===== src/rtl/mips_multicycle_core.sv =====
`timescale 1ns/1ps
`default_nettype none
// ============================================================================
// mips_multicycle_core : multicycle MIPS-32 core, one shared memory port
// Rev 1.0 - initial release
// ============================================================================
module mips_multicycle_core #(
  parameter logic [31:0] RESET_PC  = 32'h0000_0000,
  parameter int          RET_CNT_W = 32
) (
  input  logic                 clock,
  input  logic                 reset,
  output logic                 mem_req,
  output logic                 mem_we,
  output logic [31:0]          mem_addr,
  output logic [31:0]          mem_wdata,
  input  logic [31:0]          mem_rdata,
  input  logic                 mem_ready,
  output logic [31:0]          nextPC,
  output logic [31:0]          ula_result,
  output logic [31:0]          data_mem,
  output logic                 retired,
  output logic [RET_CNT_W-1:0] ret_count,
  output logic                 trap
);

  typedef enum logic [2:0] {
    S_FETCH  = 3'd0,
    S_DECODE = 3'd1,
    S_EXEC   = 3'd2,
    S_MEM    = 3'd3,
    S_WB     = 3'd4,
    S_TRAP   = 3'd5
  } state_t;

  localparam logic [5:0] c_op_rtype = 6'h00, c_op_j    = 6'h02, c_op_jal  = 6'h03;
  localparam logic [5:0] c_op_beq   = 6'h04, c_op_bne  = 6'h05, c_op_addi = 6'h08;
  localparam logic [5:0] c_op_addiu = 6'h09, c_op_slti = 6'h0A, c_op_andi = 6'h0C;
  localparam logic [5:0] c_op_ori   = 6'h0D, c_op_lw   = 6'h23, c_op_sw   = 6'h2B;
  localparam logic [5:0] c_fn_sll   = 6'h00, c_fn_srl  = 6'h02, c_fn_jr   = 6'h08;
  localparam logic [5:0] c_fn_add   = 6'h20, c_fn_sub  = 6'h22, c_fn_and  = 6'h24;
  localparam logic [5:0] c_fn_or    = 6'h25, c_fn_slt  = 6'h2A;
  localparam logic [RET_CNT_W-1:0] c_ret_one = RET_CNT_W'(1);

  state_t               r_state;
  logic [31:0]          r_pc, r_ir, r_a, r_b, r_alu_out, r_mdr;
  logic [31:0]          r_regs [32];
  logic [RET_CNT_W-1:0] r_ret_cnt;
  logic                 r_retired, r_trap;

  logic [5:0]  w_op, w_funct;
  logic [4:0]  w_rs, w_rt, w_rd, w_shamt, w_wb_dst;
  logic [15:0] w_imm;
  logic [25:0] w_target;
  logic [31:0] w_sext, w_zext, w_alu_b, w_alu_res, w_wb_data;
  logic        w_rtype, w_rtype_ok, w_is_jr, w_is_lw, w_is_sw, w_is_beq, w_is_bne;
  logic        w_is_j, w_is_jal, w_is_alui, w_is_logic_imm, w_legal, w_take;

  assign w_op     = r_ir[31:26];
  assign w_rs     = r_ir[25:21];
  assign w_rt     = r_ir[20:16];
  assign w_rd     = r_ir[15:11];
  assign w_shamt  = r_ir[10:6];
  assign w_funct  = r_ir[5:0];
  assign w_imm    = r_ir[15:0];
  assign w_target = r_ir[25:0];
  assign w_sext   = {{16{w_imm[15]}}, w_imm};
  assign w_zext   = {16'h0000, w_imm};

  assign w_rtype        = (w_op == c_op_rtype);
  assign w_rtype_ok     = w_funct inside {c_fn_sll, c_fn_srl, c_fn_jr, c_fn_add,
                                          c_fn_sub, c_fn_and, c_fn_or, c_fn_slt};
  assign w_is_jr        = w_rtype && (w_funct == c_fn_jr);
  assign w_is_lw        = (w_op == c_op_lw);
  assign w_is_sw        = (w_op == c_op_sw);
  assign w_is_beq       = (w_op == c_op_beq);
  assign w_is_bne       = (w_op == c_op_bne);
  assign w_is_j         = (w_op == c_op_j);
  assign w_is_jal       = (w_op == c_op_jal);
  assign w_is_logic_imm = (w_op == c_op_andi) || (w_op == c_op_ori);
  assign w_is_alui      = w_op inside {c_op_addi, c_op_addiu, c_op_slti, c_op_andi, c_op_ori};
  assign w_legal        = (w_rtype && w_rtype_ok) || w_is_alui || w_is_lw || w_is_sw ||
                          w_is_beq || w_is_bne || w_is_j || w_is_jal;
  assign w_take         = (w_is_beq && (r_a == r_b)) || (w_is_bne && (r_a != r_b));

  // andi/ori take a zero-extended immediate; everything else sign-extends
  assign w_alu_b = w_rtype ? r_b : (w_is_logic_imm ? w_zext : w_sext);

  always_comb begin
    w_alu_res = r_a + w_alu_b;
    if (w_rtype) begin
      case (w_funct)
        c_fn_sub: w_alu_res = r_a - r_b;
        c_fn_and: w_alu_res = r_a & r_b;
        c_fn_or:  w_alu_res = r_a | r_b;
        c_fn_slt: w_alu_res = {31'd0, $signed(r_a) < $signed(r_b)};
        c_fn_sll: w_alu_res = r_b << w_shamt;
        c_fn_srl: w_alu_res = r_b >> w_shamt;
        default:  ;
      endcase
    end else begin
      case (w_op)
        c_op_andi: w_alu_res = r_a & w_alu_b;
        c_op_ori:  w_alu_res = r_a | w_alu_b;
        c_op_slti: w_alu_res = {31'd0, $signed(r_a) < $signed(w_alu_b)};
        default:   ;
      endcase
    end
  end

  assign w_wb_dst  = w_rtype ? w_rd : w_rt;
  assign w_wb_data = w_is_lw ? r_mdr : r_alu_out;

  always_ff @(posedge clock or negedge reset) begin
    if (!reset) begin
      r_state   <= S_FETCH;
      r_pc      <= RESET_PC;
      r_ir      <= '0;
      r_a       <= '0;
      r_b       <= '0;
      r_alu_out <= '0;
      r_mdr     <= '0;
      r_ret_cnt <= '0;
      r_retired <= 1'b0;
      r_trap    <= 1'b0;
      for (int i = 0; i < 32; i++) r_regs[i] <= '0;
    end else begin
      r_retired <= 1'b0;
      case (r_state)
        S_FETCH: if (mem_ready) begin
          r_ir    <= mem_rdata;
          r_pc    <= r_pc + 32'd4;
          r_state <= S_DECODE;
        end
        S_DECODE: begin
          r_a       <= r_regs[w_rs];
          r_b       <= r_regs[w_rt];
          r_alu_out <= r_pc + (w_sext << 2);
          if (w_legal) begin
            r_state <= S_EXEC;
          end else begin
            r_state <= S_TRAP;
            r_trap  <= 1'b1;
          end
        end
        S_EXEC: begin
          if (w_is_lw || w_is_sw) begin
            r_alu_out <= w_alu_res;
            r_state   <= S_MEM;
          end else if ((w_rtype && !w_is_jr) || w_is_alui) begin
            r_alu_out <= w_alu_res;
            r_state   <= S_WB;
          end else begin
            if (w_take)                  r_pc <= r_alu_out;
            else if (w_is_j || w_is_jal) r_pc <= {r_pc[31:28], w_target, 2'b00};
            else if (w_is_jr)            r_pc <= r_a;
            if (w_is_jal) r_regs[31] <= r_pc;
            r_ret_cnt <= r_ret_cnt + c_ret_one;
            r_retired <= 1'b1;
            r_state   <= S_FETCH;
          end
        end
        S_MEM: if (mem_ready) begin
          if (w_is_lw) begin
            r_mdr   <= mem_rdata;
            r_state <= S_WB;
          end else begin
            r_ret_cnt <= r_ret_cnt + c_ret_one;
            r_retired <= 1'b1;
            r_state   <= S_FETCH;
          end
        end
        S_WB: begin
          if (w_wb_dst != 5'd0) r_regs[w_wb_dst] <= w_wb_data;
          r_ret_cnt <= r_ret_cnt + c_ret_one;
          r_retired <= 1'b1;
          r_state   <= S_FETCH;
        end
        S_TRAP:  r_state <= S_TRAP;
        default: r_state <= S_FETCH;
      endcase
    end
  end

  // Request is qualified by reset so it drops the instant reset falls
  assign mem_req    = reset && ((r_state == S_FETCH) || (r_state == S_MEM));
  assign mem_we     = (r_state == S_MEM) && w_is_sw;
  assign mem_addr   = {(r_state == S_MEM) ? r_alu_out[31:2] : r_pc[31:2], 2'b00};
  assign mem_wdata  = r_b;
  assign nextPC     = r_pc;
  assign ula_result = r_alu_out;
  assign data_mem   = r_mdr;
  assign retired    = r_retired;
  assign ret_count  = r_ret_cnt;
  assign trap       = r_trap;

endmodule
`default_nettype wire


===== config.mk =====
export PLATFORM = asap7
export DESIGN_NAME = mips_multicycle_core
export DESIGN_NICKNAME = d
export VERILOG_FILES = /design/src/rtl/mips_multicycle_core.sv
export SDC_FILE = /design/constraint.sdc
export NUM_CORES = 2
export LEC_CHECK = 0
export ABC_CLOCK_PERIOD_IN_PS = 1074
export BUFFER_PORTS_ARGS = -buffer_cell BUFx2_ASAP7_75t_R
export CAP_MARGIN = 20
export CORE_ASPECT_RATIO = 0.9
export CORE_UTILIZATION = 26
export CORNER = WC
export DETAILED_ROUTE_END_ITERATION = 10
export SLEW_MARGIN = 5
export SYNTH_ARGS = -nofsm -noshare
export SYNTH_HDL_FRONTEND = slang
export SYNTH_SLANG_ARGS = --single-unit

===== constraint.sdc =====
# times in ps, capacitances in fF
create_clock -name clock -period 1074 [get_ports clock]
set_input_delay 53.7 -clock clock [delete_from_list [all_inputs] [get_ports clock]]
set_output_delay 53.7 -clock clock [all_outputs]
set_load 1 [all_outputs]

==> run metrics <==
commonest non-fill, non-tap cell in the layout=AO21x1; CTS tree=built; Net Sw Power=3.75 mW; vias in the first global route=88.1k; Clock Latency Late Sink=145 ps; DR iter-0 viols=3233; Critical Path Start Type=register; Initial Utilization=0.261; Routed WL=45.2 mm; Max VDD drop=3010 uV; reg2reg setup slack=82 ps; Synth top area share=0.353; Row Count=249; hold_sp=mem_rdata[24]; Final Critical Period=992 ps; Post-DP HPWL=30.6 mm; dominant cell type by area after synthesis=DFFASRHQNx1; total power=8.36 mW; Clock Power Share=0.127; Crit. End Element=register; Routed Antenna Nets=0; clk_skew=19.1 ps; Port Buf Inserts=228; largest net degree at the start of global routing=98; most frequent cells in the layout=1712 x AO21x1, 1221 x DFFASRHQNx1, 1221 x TIEHIx1; setup bufs post-CTS=0; fmax=1.01 GHz; first-pass GRT wire length=62.0 mm; via count=110k; CTS H-Tree Depth=3; Worst slew margin=0.00719; switching share of power=0.448; ANT cells=0; Clock Path Buffers=3; max cap viols=0; Synth area leaders=DFFASRHQNx1 35%, AO21x1 11%, OA211x2 10%, NOR2x1 8.0%, NAND2x1 6.7%; multi-input combinational cell area=738 um^2; area of the core=5020 um^2; xor-xnor portion of the synthesized cell area=0.0223; die width=76.8 um; worst slew pin tran=318 ps; Most used DFF post-synth=DFFASRHQNx1; post-synthesis cell type count=47; setup_tns=0 ps; CP arrival=1098 ps; r2r endpoint=ula_result[31]$_DFFE_PN0P_; vias per cell=9.01; Seq cells post-synth=1221; share of layout cells above drive strength 1=0.276; Reg-to-Reg Start=r_a[6]$_DFFE_PN0P_; Total GRT Usage=0.0966; Worst Hold Class=primary input to register; Layout area overhead=7.63%; R2R depth=18; sequential fraction of design power=0.216; sequential share of the synthesized area=0.353; Sink Count=1221; simple-gate share of the synthesized area=0.228; die area=5320 um^2; Post-Synthesis Cell Area=1310 um^2; nets=11.4k; Max Slew Vio Count=0; largest family of logic cells by synthesized area=compound AO/OA/AOI/OAI gates; RSZ-0062 raised after global routing=false; Mapped Cells=10.4k; adder-cell share of the synthesized area=0.00734; I/O pins=231; run status=finished, final reports clean; WHS Endpoint=r_ir[24]$_DFFE_PN0P_; DRC=0; register area=463 um^2; Syn Area/Cell=0.126 um^2; Worst Hold Depth=4; clock buffers created by TritonCTS=76; Worst Setup Path Type=register to register; combinational share of power=0.657; Pleak=15300 nW; WL/cell=3.70 um; Worst EP required=1180 ps; final hold vios=0; clk root buf=BUFx16f; Yosys Warn Count=1; drt first pass iters=4; Reg clk slew, reported paths=22 ps; routability congestion estimate from global placement=0.650; CP Max Fanout=6; internal power=4.60 mW; Filler Cells Inserted=22.3k; post-synthesis compound-gate area fraction=0.306; period utilisation layout=0.924; Power Dens Cells=5930 nW/um^2; total grt overflow=0; # setup viols final=0; Die H=69.3 um; ys async rst share=1.00
## logic make-up after synthesis
kind of cell	count (synthesis)
compound gates	3818
simple gates	3371
buf+inv	1766
flops	1221
xor+xnor	182
fa+ha+maj	71
other cells	2
## state kept, by name (all words and copies together) (netlist names)
name and cells:
nextPC 32, r_ir 32, data_mem 32, r_a 32, ula_result 32, retired 1, trap 1, r_state 3
r_regs 992, ret_count 32, mem_wdata 32
## cell type report
class,instances,area share
multi-input cells,7442,0.524
flip-flops and latches,1221,0.328
repair buffers,710,0.0421
tie cells,1223,0.0380
clock buffers,118,0.0276
inverters,709,0.0223
well taps,749,0.0155
clock inverters,20,0.00240
## critical path, stage by stage, from the launching register on
cell and delay [ps]:
DFFASRHQNx1 114, INVx1 52, AO22x1 58, AO32x1 51, OA211x2 60, OR3x1 73
AO21x1 54, AO21x1 51, OR2x2 45, AND4x1 34, NOR2x1 25, MAJx2 42
FAx1 72, NAND2x1 21, OA211x2 59, OA211x2 61, OAI21x1 14, AO221x1 39
AO31x2 33
## stage by stage
| stage | area [um^2] | util | hold slack (ps) | cells | setup slack [ps] |
|---|---|---|---|---|---|
| 2_1_floorplan | 1360 | - | 25.5 | 11700 | 170 |
| 3_3_place_gp | 1360 | 0.270 | 74.9 | 12000 | 104 |
| 3_5_place_dp | 1360 | 0.270 | 75.4 | 12000 | 108 |
| 4_1_cts | 1410 | 0.280 | 0.882 | 12200 | 106 |
| 5_1_grt | 1410 | 0.280 | 6.37 | 12200 | 75.1 |
| 6_report | 1410 | 0.280 | 12.1 | 12200 | 81.7 |
## synthesized netlist by cell type, types with 3 or more instances
master	number
MAJx2	67
BUFx2	1042
OR2x2	132
XOR2x2	42
AND2x2	230
OA222x2	11
BUFx3	11
AO21x1	1712
OA211x2	1167
OA33x2	4
AND4x1	73
DFFASRHQNx1	1221
AO22x1	47
OA31x2	6
OR3x1	481
AO221x1	79
AND5x1	18
AND3x1	141
FAx1	4
BUFx4	3
NAND3x1	8
OR4x1	58
OAI21x1	83
AO31x2	18
OR5x1	17
INVx1	709
NOR2x1	1196
XNOR2x2	139
OA21x2	453
OA22x2	10
AOI211x1	8
AOI221x1	3
OAI22x1	76
AOI22x1	17
NAND2x1	1010
AO211x2	10
AO32x1	33
AOI21x1	78
NOR3x1	6
## what timing repair did
item                      4_1_cts  5_1_grt
gates resized for setup         0        0
hold endpoints to repair       97        0
hold buffers                   95        0
## worst max-delay path by stage
stage,start,to,depth (start not counted)
after floorplan,r_a[8]$_DFFE_PN0P_,ula_result[31]$_DFFE_PN0P_,19
after global placement,r_a[6]$_DFFE_PN0P_,ula_result[31]$_DFFE_PN0P_,18
after detailed placement,r_a[6]$_DFFE_PN0P_,ula_result[31]$_DFFE_PN0P_,18
after CTS,r_a[6]$_DFFE_PN0P_,ula_result[31]$_DFFE_PN0P_,18
after global routing,r_a[6]$_DFFE_PN0P_,ula_result[31]$_DFFE_PN0P_,18
final,r_a[6]$_DFFE_PN0P_,ula_result[31]$_DFFE_PN0P_,18
## metal layers
metal  track usage  vias to the layer above  wire length [um]
M7         0.00146                        -                76
M6         0.00195                       15               103
M5          0.0188                       35              1430
M4          0.0422                      799              7470
M3           0.182                     9953             20300
M2           0.229                    62300             15800
M1               -                    36800                 -
## power groups by stage
stage	Sequential, mW	Clock [mW]	Combinational [mW]
6_report	1.81	1.06	5.49
5_1_grt	1.82	1.10	5.65
4_1_cts	1.80	1.06	5.38
3_5_place_dp	1.81	0	5.36
3_3_place_gp	1.81	0	5.35
2_1_floorplan	1.71	0	4.48
Note: power is estimated with default switching activity, not from simulation.
